$ cat src/rtl/noc_serial_receiver.sv
// Reassembles a header + NFLITS data-flit stream into one packet word behind a held output register.
// Latency: last flit accepted at cycle N -> out_valid at N+1; only the final flit stalls while the output is held.
module noc_serial_receiver #(
    parameter int PACKET_BITS    = 32,
    parameter int PADDING_BITS   = 0,
    parameter int FLIT_DATA_BITS = 32,
    parameter int ADDR_BITS      = 4
) (
    input  logic                      clk,
    input  logic                      rst,
    input  logic                      flush,
    input  logic                      in_valid,
    output logic                      in_ready,
    input  logic                      in_head,
    input  logic                      in_tail,
    input  logic [FLIT_DATA_BITS-1:0] in_data,
    output logic                      out_valid,
    input  logic                      out_ready,
    output logic [PACKET_BITS-1:0]    out_packet,
    output logic [ADDR_BITS-1:0]      out_src,
    output logic                      err_proto,
    output logic [15:0]               pkt_count
);

    localparam int TOTAL    = PACKET_BITS + PADDING_BITS;
    localparam int NFLITS   = (TOTAL + FLIT_DATA_BITS - 1) / FLIT_DATA_BITS;
    localparam int ASM_BITS = NFLITS * FLIT_DATA_BITS;
    localparam int CNT_BITS = (NFLITS > 1) ? $clog2(NFLITS) : 1;
    localparam logic [CNT_BITS-1:0] LAST_CNT = CNT_BITS'(NFLITS - 1);
    localparam logic [CNT_BITS-1:0] CNT_ONE  = CNT_BITS'(1);

    typedef enum logic {
        S_IDLE    = 1'b0,
        S_COLLECT = 1'b1
    } state_t;

    state_t                  state_q,      state_d;
    logic [CNT_BITS-1:0]     cnt_q,        cnt_d;
    logic [ASM_BITS-1:0]     asm_q,        asm_d;
    logic [ADDR_BITS-1:0]    src_stage_q,  src_stage_d;
    logic                    out_valid_q,  out_valid_d;
    logic [PACKET_BITS-1:0]  out_packet_q, out_packet_d;
    logic [ADDR_BITS-1:0]    out_src_q,    out_src_d;
    logic                    err_q,        err_d;
    logic [15:0]             pkt_count_q,  pkt_count_d;

    logic is_last;
    logic stall_last;
    logic accept;

    assign is_last    = (cnt_q == LAST_CNT);
    // The final flit would overwrite the held output, so it alone waits for the consumer.
    assign stall_last = (state_q == S_COLLECT) && is_last && out_valid_q && !out_ready;
    assign in_ready   = !flush && !stall_last;
    assign accept     = in_valid && in_ready;

    always_comb begin
        state_d      = state_q;
        cnt_d        = cnt_q;
        asm_d        = asm_q;
        src_stage_d  = src_stage_q;
        out_valid_d  = out_valid_q;
        out_packet_d = out_packet_q;
        out_src_d    = out_src_q;
        err_d        = 1'b0;
        pkt_count_d  = pkt_count_q;

        if (out_valid_q && out_ready) begin
            out_valid_d = 1'b0;
        end

        if (flush) begin
            state_d     = S_IDLE;
            cnt_d       = '0;
            out_valid_d = 1'b0;
        end else if (accept) begin
            case (state_q)
                S_IDLE: begin
                    if (in_head) begin
                        src_stage_d = in_data[ADDR_BITS-1:0];
                        cnt_d       = '0;
                        state_d     = S_COLLECT;
                    end else begin
                        err_d = 1'b1;
                    end
                end
                S_COLLECT: begin
                    if (in_head) begin
                        // Abandon the partial packet and restart on this header.
                        err_d       = 1'b1;
                        src_stage_d = in_data[ADDR_BITS-1:0];
                        cnt_d       = '0;
                    end else if (in_tail != is_last) begin
                        err_d   = 1'b1;
                        cnt_d   = '0;
                        state_d = S_IDLE;
                    end else begin
                        for (int i = 0; i < NFLITS; i++) begin
                            if (cnt_q == CNT_BITS'(i)) begin
                                asm_d[i*FLIT_DATA_BITS +: FLIT_DATA_BITS] = in_data;
                            end
                        end
                        if (is_last) begin
                            state_d      = S_IDLE;
                            cnt_d        = '0;
                            out_valid_d  = 1'b1;
                            out_packet_d = asm_d[PACKET_BITS-1:0];
                            out_src_d    = src_stage_q;
                            pkt_count_d  = pkt_count_q + 16'd1;
                        end else begin
                            cnt_d = cnt_q + CNT_ONE;
                        end
                    end
                end
                default: begin
                    state_d = S_IDLE;
                    cnt_d   = '0;
                end
            endcase
        end
    end

    always_ff @(posedge clk) begin
        if (rst) begin
            state_q      <= S_IDLE;
            cnt_q        <= '0;
            asm_q        <= '0;
            src_stage_q  <= '0;
            out_valid_q  <= 1'b0;
            out_packet_q <= '0;
            out_src_q    <= '0;
            err_q        <= 1'b0;
            pkt_count_q  <= '0;
        end else begin
            state_q      <= state_d;
            cnt_q        <= cnt_d;
            asm_q        <= asm_d;
            src_stage_q  <= src_stage_d;
            out_valid_q  <= out_valid_d;
            out_packet_q <= out_packet_d;
            out_src_q    <= out_src_d;
            err_q        <= err_d;
            pkt_count_q  <= pkt_count_d;
        end
    end

    assign out_valid  = out_valid_q;
    assign out_packet = out_packet_q;
    assign out_src    = out_src_q;
    assign err_proto  = err_q;
    assign pkt_count  = pkt_count_q;

endmodule

$ cat config.mk
export PLATFORM = ihp-sg13g2
export DESIGN_NAME = noc_serial_receiver
export DESIGN_NICKNAME = d
export VERILOG_FILES = /design/src/rtl/noc_serial_receiver.sv
export SDC_FILE = /design/constraint.sdc
export NUM_CORES = 1
export LEC_CHECK = 0
export ABC_AREA = 1
export BUFFER_PORTS_ARGS = -buffer_cell sg13g2_buf_2
export CORE_ASPECT_RATIO = 0.75
export CORE_UTILIZATION = 54
export DETAILED_ROUTE_END_ITERATION = 7
export HOLD_SLACK_MARGIN = 0.06
export PLACE_DENSITY_LB_ADDON = 0.08
export SETUP_SLACK_MARGIN = 0.5
export SLEW_MARGIN = 10
export SYNTH_ARGS = -nofsm -noshare
export SYNTH_HDL_FRONTEND = slang
export SYNTH_SLANG_ARGS = --single-unit
$ cat constraint.sdc
create_clock -name clk -period 4.1 [get_ports clk]
set_input_delay 0.82 -clock clk [delete_from_list [all_inputs] [get_ports clk]]
set_output_delay 0.82 -clock clk [all_outputs]
set_load 0.1 [all_outputs]
==> run_results.csv, run 1 <==
group,metric,value,unit
cts,clock_sinks,59,
place,place_inst,431,
cts,cts.clk_slew.worst_paths,0.03,ns
run,drv_cap,0,
sta,hold_viol,0,
final_layout,diodes,0,
grt,globalRouteOverflowTotal,0,
drt,finalWirelength,9000,um
worst_setup_path,r2r_cells,8,
final_layout,fillers,334,
cts,root_buffer,"buf_4",
power,pwr_density_cell,203,nW/um^2
power,p_leak,149,nW
grt,grt_max_degree,17,
cts,clock_latency,0.33,ns
logic_synthesis,synth_area_leaders,"dfrbpq_1 (63%), a21oi_1 (8.5%), o21ai_1 (8.1%)",
cts,htreeDepth,4,
logic_synthesis,ys_ff_latch,59,
final_layout,layout_common_cells,"buf_2 (93), dfrbpq_1 (59), tiehi (59), inv_1 (57), a21oi_1 (43)",
drt,drc_errors,0,
drt,ant_nets,0,
floorplan,die_x,141,um
logic_synthesis,synth.distinct_cells,16,
cts,cts_resized,0,
worst_setup_path,worstPathRequired,3.28,ns
logic_synthesis,synth_warnings,1,
min_path,hp-class,"reg2reg",
final_layout,finalNetCount,489,
grt,first_global_vias,2233,
drt,via_per_inst,4.81,
worst_setup_path,cp.arrival,1.30,ns
logic_synthesis,synthMuxAreaShare,0,%
floorplan,fp.coreArea,8020,um^2
drt,wire_per_inst,19.9,um
logic_synthesis,synthSimpleGateAreaFrac,11.9,%
run_status,violations,"max-fanout violations",
sta,tightest_slew,0.312,ns
grt,track_usage,7.86,%
cts,clockBufferDepth,2,
place,place_ws,1.73,ns
logic_synthesis,synthCells,275,
logic_synthesis,synth_top_area_share,62.9,%
worst_setup_path,crit_fanout,2,
cts,hold_buffers,0,
floorplan,taps,0,
floorplan,start_util,57.3,%
worst_setup_path,end_kind,"primary output",
sta,fin_crit,2.12,ns
logic_synthesis,synth_seq_area_share,62.9,%
final_layout,final_common_cell,"buf_2",
sta,finalCritPeriodShare,51.6,%
cts,numCtsBuffers,17,
grt,grt_pass1_wl,13800,um
worst_setup_path,start_kind,"primary input",
floorplan,dieArea,16300,um^2
logic_synthesis,yosys.area.top_type,"dfrbpq_1",
power,p_total,1.28,mW
drt,route.metal3.wl,4010,um
sta,clock.fmax,473,MHz
floorplan,die_h,115,um
drt,wl_metal2,4850,um
sta,rsz0062_at_grt,"no",
sta,slew_violations,0,
drt,vias,2180,
logic_synthesis,synth_compound_area_share,16.6,%
place,gp_congestion,0.532,
logic_synthesis,synth-xor-area-share,0,%
sta,setup_slack,1.98,ns
logic_synthesis,syn_avg_cell_area,16.7,um^2
sta,fin_setup_tns,0,ns
drt,first_pass_iters,5,
sta,setup_viol,0,
drt,route.metal4.wl,128,um
sta,drv_fanout,1,
run_status,status,"finished, violations left",
cts,cts_tree,"built",
logic_synthesis,synth_comb_area_leader,"compound AO/OA/AOI/OAI gates",
worst_setup_path,rrSetupSlack,2.41,ns
cts,cts_setup_buffers,0,
drt,detail_route.iter0.violations,81,
final_layout,drive_gt1_share,25.2,%
power,irDropWorstVdd,0.00458,V
floorplan,rows,20,
grt,antenna_found_initial,0,
sta,slew_headroom,87.5,%
min_path,worstHoldPathCells,2,
sta,skew,0.00251,ns
sta,holdWs,0.287,ns
place,hpwl,7400,um
final_layout,area_growth,37.5,%
logic_synthesis,netlist_area,4590,um^2
place,port_buffers,93,
worst_setup_path,worst-setup-path-type,"in2out",
final_layout,stdcell_count,453,
floorplan,io_pins,94,
## cell families (layout without fill, tap and decap cells)
family                 Yosys count  count (layout)
other                            1              59
AND/OR/NAND/NOR                 65              65
AO/OA/AOI/OAI                   84              84
buffers and inverters           66             186
flip-flops                      59              59
## path summary, 6_finish.rpt
path	start	endpoint
max reg2reg	out_valid	asm_q[19]
min reg2reg	src_stage_q[2]	out_src[2]
max	out_ready	in_ready
min	src_stage_q[2]	out_src[2]
## state kept, by name, summed over array words and instances (netlist names)
| register | count |
|---|---|
| asm_q | 32 |
| err_proto | 1 |
| out_src | 4 |
| out_valid | 1 |
| pkt_count | 16 |
| src_stage_q | 4 |
| state_q | 1 |
## power breakdown
part / internal, mW / switching [mW]
sequential: 0.783 / 0.00106
clock: 0.297 / 0.159
combinational: 0.0142 / 0.0278
## cell type report
type	count	area (um^2)	share of cell area, %
Sequential cell	59	2890	45.8
Multi-Input combinational cell	149	1310	20.8
Timing Repair Buffer	112	982	15.6
Tie cell	59	428	6.78
Clock buffer	17	392	6.21
Inverter	52	283	4.48
Clock inverter	5	27.2	0.431
## layer usage
layer	part of all wire, %	GRT usage [%]
Metal5	0.12	0
Metal4	1.4	0
Metal3	45	12.9
Metal2	54	19.4
## per-stage QoR
stage | utilization (%) | area (um^2)
2_1_floorplan | - | 5010
3_3_place_gp | 73.5 | 5890
3_5_place_dp | 73.5 | 5890
4_1_cts | 78.7 | 6310
5_1_grt | 78.7 | 6310
6_report | 78.7 | 6310
## critical path, stage by stage
cell,delay [ns]
buf_2,0.06
inv_1,0.05
nand3_1,0.09
and2_1,0.09
buf_2,0.19
## cell usage after synthesis
cell       n
nor2_1    21
nor2b_1    3
o21ai_1   41
a21oi_1   43
nand3_1    4
nand2_1   15
nand2_2    1
nor2b_2    1
and2_1     2
nand4_1    2
nor3_2     2
dfrbpq_1  59
buf_1     14
tiehi      1
nor3_1    14
inv_1     52
Note: power is estimated with default switching activity, not from simulation.
==> run 2: changes to the inputs <==
ABC_AREA = 0   (was 1)
CORE_UTILIZATION = 52   (was 54)
clock period = 1.95 ns   (was 4.1 ns; I/O delays follow)
==> run 2 against run 1 <==
The flow still finishes with violations (max-fanout violations). Hold slack worse by 0.060 ns. Via count up 7.4%. Routed wire length up 9.7%. Non-clock buffer count up 8. Critical path depth unchanged. Critical endpoint is now pkt_count[13].
==> run_results.csv, run 2 <==
group,metric,value,unit
grt,track_usage,7.72,%
floorplan,fp.coreArea,9420,um^2
worst_setup_path,worst-setup-path-type,"reg2reg",
worst_setup_path,path_buf_inv,1,
grt,antenna_found_initial,0,
grt,grt_pass1_wl,15200,um
logic_synthesis,synth_area_leaders,"dfrbpq_1 (57%), nand2_1 (11%), a21oi_1 (8.6%)",
sta,fin_crit,1.37,ns
worst_setup_path,rr_startpoint,"state_q",
grt,first_global_vias,2453,
logic_synthesis,synth_warnings,1,
final_layout,final_common_cell,"buf_2",
drt,finalWirelength,9880,um
logic_synthesis,ys_ff_latch,59,
cts,cts.clk_slew.worst_paths,0.03,ns
logic_synthesis,synth_most_common_cell,"nand2_1",
cts,root_buffer,"buf_4",
final_layout,area_growth,33.3,%
final_layout,layout_common_cells,"buf_2 (93), nand2_1 (77), dfrbpq_1 (59), tiehi (59), a21oi_1 (48)",
drt,drc_errors,0,
worst_setup_path,cp.arrival,1.58,ns
sta,rsz0062_at_grt,"no",
min_path,hp-class,"in2reg",
sta,slew_violations,0,
place,hpwl,7810,um
floorplan,dieArea,17900,um^2
worst_setup_path,cp_cell_sequence,"nand3b_1, or4_1, buf_1, nor3_2, mux2_1",
worst_setup_path,crit_fanout,6,
power,p_leak,204,nW
floorplan,die_x,149,um
logic_synthesis,netlist_area,5050,um^2
cts,clock_sinks,59,
worst_setup_path,start_kind,"register",
min_path,hold_path_end,"asm_q[24]",
logic_synthesis,ys_top_cells_by_count,"nand2_1 (77), dfrbpq_1 (59), a21oi_1 (48), buf_1 (11), o21ai_1 (11)",
cts,numCtsBuffers,17,
worst_setup_path,slowest_stage,"or4_1",
power,pwr_density_cell,400,nW/um^2
run_status,violations,"max-fanout violations",
cts,cts_tree,"built",
worst_setup_path,rrSetupSlack,0.58,ns
drt,detail_route.iter0.violations,89,
logic_synthesis,synth_top_area_share,57.3,%
place,port_buffers,93,
cts,htreeDepth,4,
sta,clock.fmax,732,MHz
run_status,status,"finished, violations left",
sta,tightest_slew,0.309,ns
floorplan,rows,22,
floorplan,die_h,120,um
cts,hold_buffers,0,
logic_synthesis,yosys.area.top_type,"dfrbpq_1",
worst_setup_path,crit_family,"simple AND/OR/NAND/NOR gates",
floorplan,io_pins,94,
min_path,min-delay-start,"in_data[24]",
logic_synthesis,synth_seq_area_share,57.3,%
final_layout,drive_gt1_share,26.1,%
worst_setup_path,r2r_cells,5,
sta,setup_viol,0,
place,place_inst,442,
sta,hold_viol,0,
floorplan,taps,0,
min_path,worstHoldPathCells,3,
drt,via_per_inst,5.01,
place,gp_congestion,0.540,
logic_synthesis,syn_avg_cell_area,17.6,um^2
sta,skew,0.00302,ns
worst_setup_path,r2r_end,"pkt_count[13]",
grt,globalRouteOverflowTotal,0,
drt,route.metal3.wl,4390,um
logic_synthesis,synth_compound_area_share,10.6,%
drt,first_pass_iters,4,
worst_setup_path,max_stage_delay,0.33,ns
drt,vias,2342,
cts,clock_latency,0.33,ns
worst_setup_path,end_kind,"register",
drt,wire_per_inst,21.2,um
logic_synthesis,synth_comb_area_leader,"simple AND/OR/NAND/NOR gates",
final_layout,largest_reg_flops,32,
run,drv_cap,0,
final_layout,finalNetCount,503,
logic_synthesis,synth.distinct_cells,29,
drt,wl_metal2,5290,um
sta,fin_setup_tns,0,ns
sta,slew_headroom,87.7,%
grt,grt_max_degree,17,
sta,finalCritPeriodShare,70.1,%
logic_synthesis,synthFlopType,"dfrbpq_1",
worst_setup_path,worstPathRequired,2.17,ns
logic_synthesis,synth-xor-area-share,0.575,%
final_layout,top_register,"asm_q",
logic_synthesis,synthMuxAreaShare,2.88,%
final_layout,stdcell_count,467,
logic_synthesis,synthSimpleGateAreaFrac,23.4,%
drt,route.metal4.wl,197,um
final_layout,diodes,0,
power,irDropWorstVdd,0.00424,V
drt,ant_nets,0,
logic_synthesis,synthCells,287,
cts,clockBufferDepth,2,
floorplan,start_util,53.6,%
sta,drv_fanout,1,
## run 2: cell types whose count changed in the layout (fill, tap and decap cells not counted), moves of 5 or more
| cell | delta |
|---|---|
| a21oi_1 | +5 |
| buf_1 | +6 |
| inv_1 | -46 |
| mux2_1 | +8 |
| nand2_1 | +62 |
| nor2_1 | -13 |
| nor2b_1 | +6 |
| nor3_1 | -14 |
| o21ai_1 | -30 |
| or3_1 | +5 |
## run 2: per-stage QoR
| step | util [%] | hold WS (ns) | cell area [um^2] | power, mW | setup slack (ns) |
|---|---|---|---|---|---|
| 3_5_place_dp | 66.5 | 0.290 | 6260 | 1.74 | 0.329 |
| 2_1_floorplan | - | 0.273 | 5470 | 1.70 | 0.552 |
| 6_report | 71.4 | 0.227 | 6730 | 2.69 | 0.583 |
| 3_3_place_gp | 66.5 | 0.286 | 6260 | 1.74 | 0.371 |
| 4_1_cts | 71.0 | 0.216 | 6690 | 2.71 | 0.551 |
| 5_1_grt | 71.4 | 0.206 | 6730 | 2.77 | 0.514 |
## run 2: worst max-delay path by stage
stage	startpoint	to	slack, ns	depth (start not counted)
6_report	state_q	pkt_count[13]	0.58	5
5_1_grt	state_q	asm_q[4]	0.51	6
4_1_cts	state_q	in_ready	0.55	3
3_5_place_dp	in_head	asm_q[5]	0.33	6
3_3_place_gp	in_head	asm_q[22]	0.37	6
2_1_floorplan	out_valid	asm_q[10]	0.55	7
## run 2: worst reg2reg max path, delay by kind of cell, from the launching register on
family / cells / stage delay (ns)
buf+inv: 1 / 0.16
flops: 1 / 0.22
simple gates: 3 / 0.71
mux: 1 / 0.17
## run 2: layer usage
layer   global-route usage [%]  part of all wire (%)  vias to the layer above
Metal1                       -                     -                     1309
Metal2                    19.4                    54                      994
Metal3                    12.3                    44                       39
Metal4                  0.0790                   2.0                        0
Metal5                       0                     0                        -
## run 2: cell families after synthesis
logic type / Yosys count
AND/OR/NAND/NOR: 132
AO/OA/AOI/OAI: 59
flip-flops: 59
buffers and inverters: 26
multiplexers: 8
XOR/XNOR: 2
other: 1
## run 2: power breakdown
group          total (mW)  internal, mW  switching, mW
Clock               0.963         0.625          0.338
Combinational      0.0815        0.0325         0.0489
Sequential           1.64          1.64        0.00164
## run 2: what timing repair did
action,4_1_cts,5_1_grt
gates resized for setup,0,1
pin swaps,1,1
setup endpoints to repair,1,25
cloned,0,0
setup buffers,1,2
## run 2: area by class of cell
class                   count  area [um^2]
multi-input cells         201         1890
flip-flops and latches     59         2890
tie cells                  59          428
inverters                   6         32.7
clock inverters             5         27.2
clock buffers              17          392
repair buffers            120         1060
fillers                   457         2690
==> run 3: changes to the inputs <==
CORE_UTILIZATION = 47   (was 52)
clock period = 1.2 ns   (was 1.95 ns; I/O delays follow)
==> run 3 against run 2 <==
The flow now stops in global routing (5_1_grt). Synthesized area did not move. Synthesized cell count did not move.
==> run_results.csv, run 3 <==
group,metric,value,unit
run_status,status,"stopped before the end",
run_status,stop_stage,"global routing (5_1_grt)",
run_status,tool.error,"[ERROR DPL-0038] Utilization greater than 100%, impossible to legalize",
floorplan,io_pins,94,
logic_synthesis,ys_top_cells_by_count,"nand2_1 (77), dfrbpq_1 (59), a21oi_1 (48), buf_1 (11), o21ai_1 (11)",
place,place_inst,451,
logic_synthesis,synthMuxAreaShare,2.88,%
floorplan,start_util,48.8,%
cts,htreeDepth,4,
floorplan,rows,23,
cts,root_buffer,"buf_4",
place,hpwl,7960,um
logic_synthesis,synth_area_leaders,"dfrbpq_1 (57%), nand2_1 (11%), a21oi_1 (8.6%)",
logic_synthesis,netlist_area,5050,um^2
grt,grt_max_degree,17,
logic_synthesis,synth-xor-area-share,0.575,%
logic_synthesis,synth_most_common_cell,"nand2_1",
logic_synthesis,ys_ff_latch,59,
sta,grt_repair_worst_endpoint,"pkt_count[9]$_SDFFE_PP0P_/D",
sta,endpoint_type,"register input",
logic_synthesis,synth_top_area_share,57.3,%
floorplan,die_x,155,um
logic_synthesis,synth_warnings,1,
logic_synthesis,synth_seq_area_share,57.3,%
logic_synthesis,synthFlopType,"dfrbpq_1",
cts,clock_sinks,59,
logic_synthesis,yosys.area.top_type,"dfrbpq_1",
cts,hold_buffers,0,
floorplan,die_h,125,um
logic_synthesis,synthCells,287,
place,placed_area,6430,um^2
place,port_buffers,93,
place,gp_congestion,0.510,
logic_synthesis,synthSimpleGateAreaFrac,23.4,%
cts,numCtsBuffers,17,
logic_synthesis,synth.distinct_cells,29,
cts,clockBufferDepth,2,
logic_synthesis,syn_avg_cell_area,17.6,um^2
logic_synthesis,synth_compound_area_share,10.6,%
logic_synthesis,synth_comb_area_leader,"simple AND/OR/NAND/NOR gates",
run 3: timing repair:
| item | 4_1_cts |
|---|---|
| gates cloned | 0 |
| pin swaps | 47 |
| resized for setup | 284 |
| setup buffers | 49 |
| endpoints found under the setup margin | 113 |
run 3: stage by stage:
| stage | utilization [%] | worst slack [ns] |
|---|---|---|
| 3_3_place_gp | 62.1 | 0.0354 |
| 2_1_floorplan | - | 0.0493 |
| 4_1_cts | 92.9 | 0.0840 |
| 3_5_place_dp | 62.1 | -0.0458 |
run 3: logic make-up after synthesis:
family	Yosys count
AOI/OAI and AO/OA	59
buffers and inverters	26
muxes	8
other	1
and+or+nand+nor	132
xor gates and xnor gates	2
DFF	59
==> run 4: changes to the inputs <==
CORE_ASPECT_RATIO = not set   (was 0.75)
CORE_UTILIZATION = 40   (was 47)
HOLD_SLACK_MARGIN = not set   (was 0.06)
PLACE_DENSITY_LB_ADDON = 0.15   (was 0.08)
SETUP_SLACK_MARGIN = not set   (was 0.5)
clock period = 1.6 ns   (was 1.2 ns; I/O delays follow)
==> run 4 against run 3 <==
The flow now finishes, with violations (max-fanout violations).
==> run_results.csv, run 4 (synthesized netlist as in run 2, its figures left out) <==
group,metric,value,unit
run_status,status,"finished, violations left",
run_status,violations,"max-fanout violations",
sta,tightest_slew,0.281,ns
min_path,min-delay-start,"in_data[23]",
worst_setup_path,crit_fanout,4,
drt,detail_route.iter0.violations,109,
worst_setup_path,start_kind,"register",
sta,skew,0.00202,ns
drt,finalWirelength,9960,um
final_layout,diodes,0,
final_layout,finalNetCount,505,
min_path,worstHoldPathCells,3,
grt,grt_max_degree,17,
final_layout,layout_common_cells,"buf_2 (94), nand2_1 (77), dfrbpq_1 (59), tiehi (59), a21oi_1 (48)",
grt,track_usage,6.57,%
place,gp_congestion,0.550,
cts,clock_latency,0.33,ns
final_layout,area_growth,34.4,%
place,hpwl,7910,um
floorplan,taps,0,
cts,cts_tree,"built",
worst_setup_path,rr_startpoint,"state_q",
final_layout,largest_reg_flops,32,
worst_setup_path,cp.arrival,0.97,ns
power,irDropWorstVdd,0.00997,V
power,p_total,3.29,mW
drt,wire_per_inst,21.2,um
sta,fin_crit,1.29,ns
final_layout,final_common_cell,"buf_2",
grt,grt_pass1_wl,15800,um
drt,drc_errors,0,
sta,drv_fanout,1,
floorplan,die_x,147,um
final_layout,top_register,"asm_q",
power,pwr_density_cell,485,nW/um^2
sta,hold_viol,0,
worst_setup_path,r2r_cells,5,
sta,rsz0062_at_grt,"no",
worst_setup_path,crit_path_start,"state_q",
worst_setup_path,worstPathRequired,1.28,ns
cts,htreeDepth,4,
sta,setup_viol,0,
drt,first_pass_iters,4,
sta,clock.fmax,774,MHz
worst_setup_path,end_kind,"primary output",
final_layout,fillers,708,
cts,cts.clk_slew.worst_paths,0.03,ns
floorplan,io_pins,94,
power,p_leak,376,nW
drt,vias,2356,
grt,first_global_vias,2478,
cts,clockBufferDepth,2,
drt,ant_nets,0,
cts,hold_buffers,0,
place,port_buffers,93,
cts,numCtsBuffers,17,
floorplan,rows,29,
cts,clock_sinks,59,
worst_setup_path,worst-setup-path-type,"reg2out",
sta,finalCritPeriodShare,80.8,%
grt,antenna_found_initial,0,
grt,globalRouteOverflowTotal,0,
floorplan,dieArea,21700,um^2
floorplan,die_h,147,um
sta,fin_setup_tns,0,ns
floorplan,fp.coreArea,12300,um^2
cts,cts_resized,0,
sta,slew_headroom,88.8,%
final_layout,drive_gt1_share,26.4,%
cts,cts_setup_buffers,0,
run,drv_cap,0,
drt,via_per_inst,5.02,
min_path,hp-class,"in2reg",
cts,root_buffer,"buf_4",
floorplan,start_util,41.2,%
sta,slew_violations,0,
[run 4: critical path, cell delays in order (launching register included)]
cell and delay, ns:
dfrbpq_1 0.21, nand3b_1 0.14, nor2b_1 0.10, buf_2 0.19
[run 4: cell type report]
class / instances / area, um^2 / area share (%)
multi-input combinational: 201 / 1890 / 27.9
clock inverter: 5 / 27.2 / 0.401
inverter: 6 / 32.7 / 0.482
clock buffer: 17 / 392 / 5.78
timing repair buffer: 122 / 1120 / 16.5
sequential: 59 / 2890 / 42.6
tie: 59 / 428 / 6.31
[run 4: per-stage QoR]
| step | std cells | setup slack (ns) | hold WS, ns | area, um^2 | util (%) |
|---|---|---|---|---|---|
| floorplan | 345 | 0.0857 | 0.273 | 5470 | - |
| global placement | 447 | 0.224 | 0.284 | 6360 | 51.9 |
| CTS | 469 | 0.288 | 0.147 | 6780 | 55.3 |
| global route | 469 | 0.223 | 0.134 | 6780 | 55.3 |
| finish | 469 | 0.308 | 0.156 | 6780 | 55.3 |
| detailed placement | 447 | 0.197 | 0.290 | 6360 | 51.9 |
[run 4: where the power goes]
group / total, mW / switching, mW / internal [mW]
Clock: 1.19 / 0.428 / 0.761
Sequential: 2.00 / 0.00201 / 2.00
Combinational: 0.0988 / 0.0592 / 0.0396
[run 4: path summary, 6_finish.rpt]
check | endpoint | slack, ns
setup / recovery | in_ready | 0.31
setup reg to reg | pkt_count[14] | 0.37
hold / removal | asm_q[23] | 0.16
hold reg to reg | asm_q[9] | 0.29
[run 4: layer usage]
metal   vias to the layer above  GRT usage [%]  wire (um)
Metal3                       18           10.9       4610
Metal4                        0              0         55
Metal1                     1320              -          -
Metal5                        -              0          0
Metal2                     1018           16.0       5300
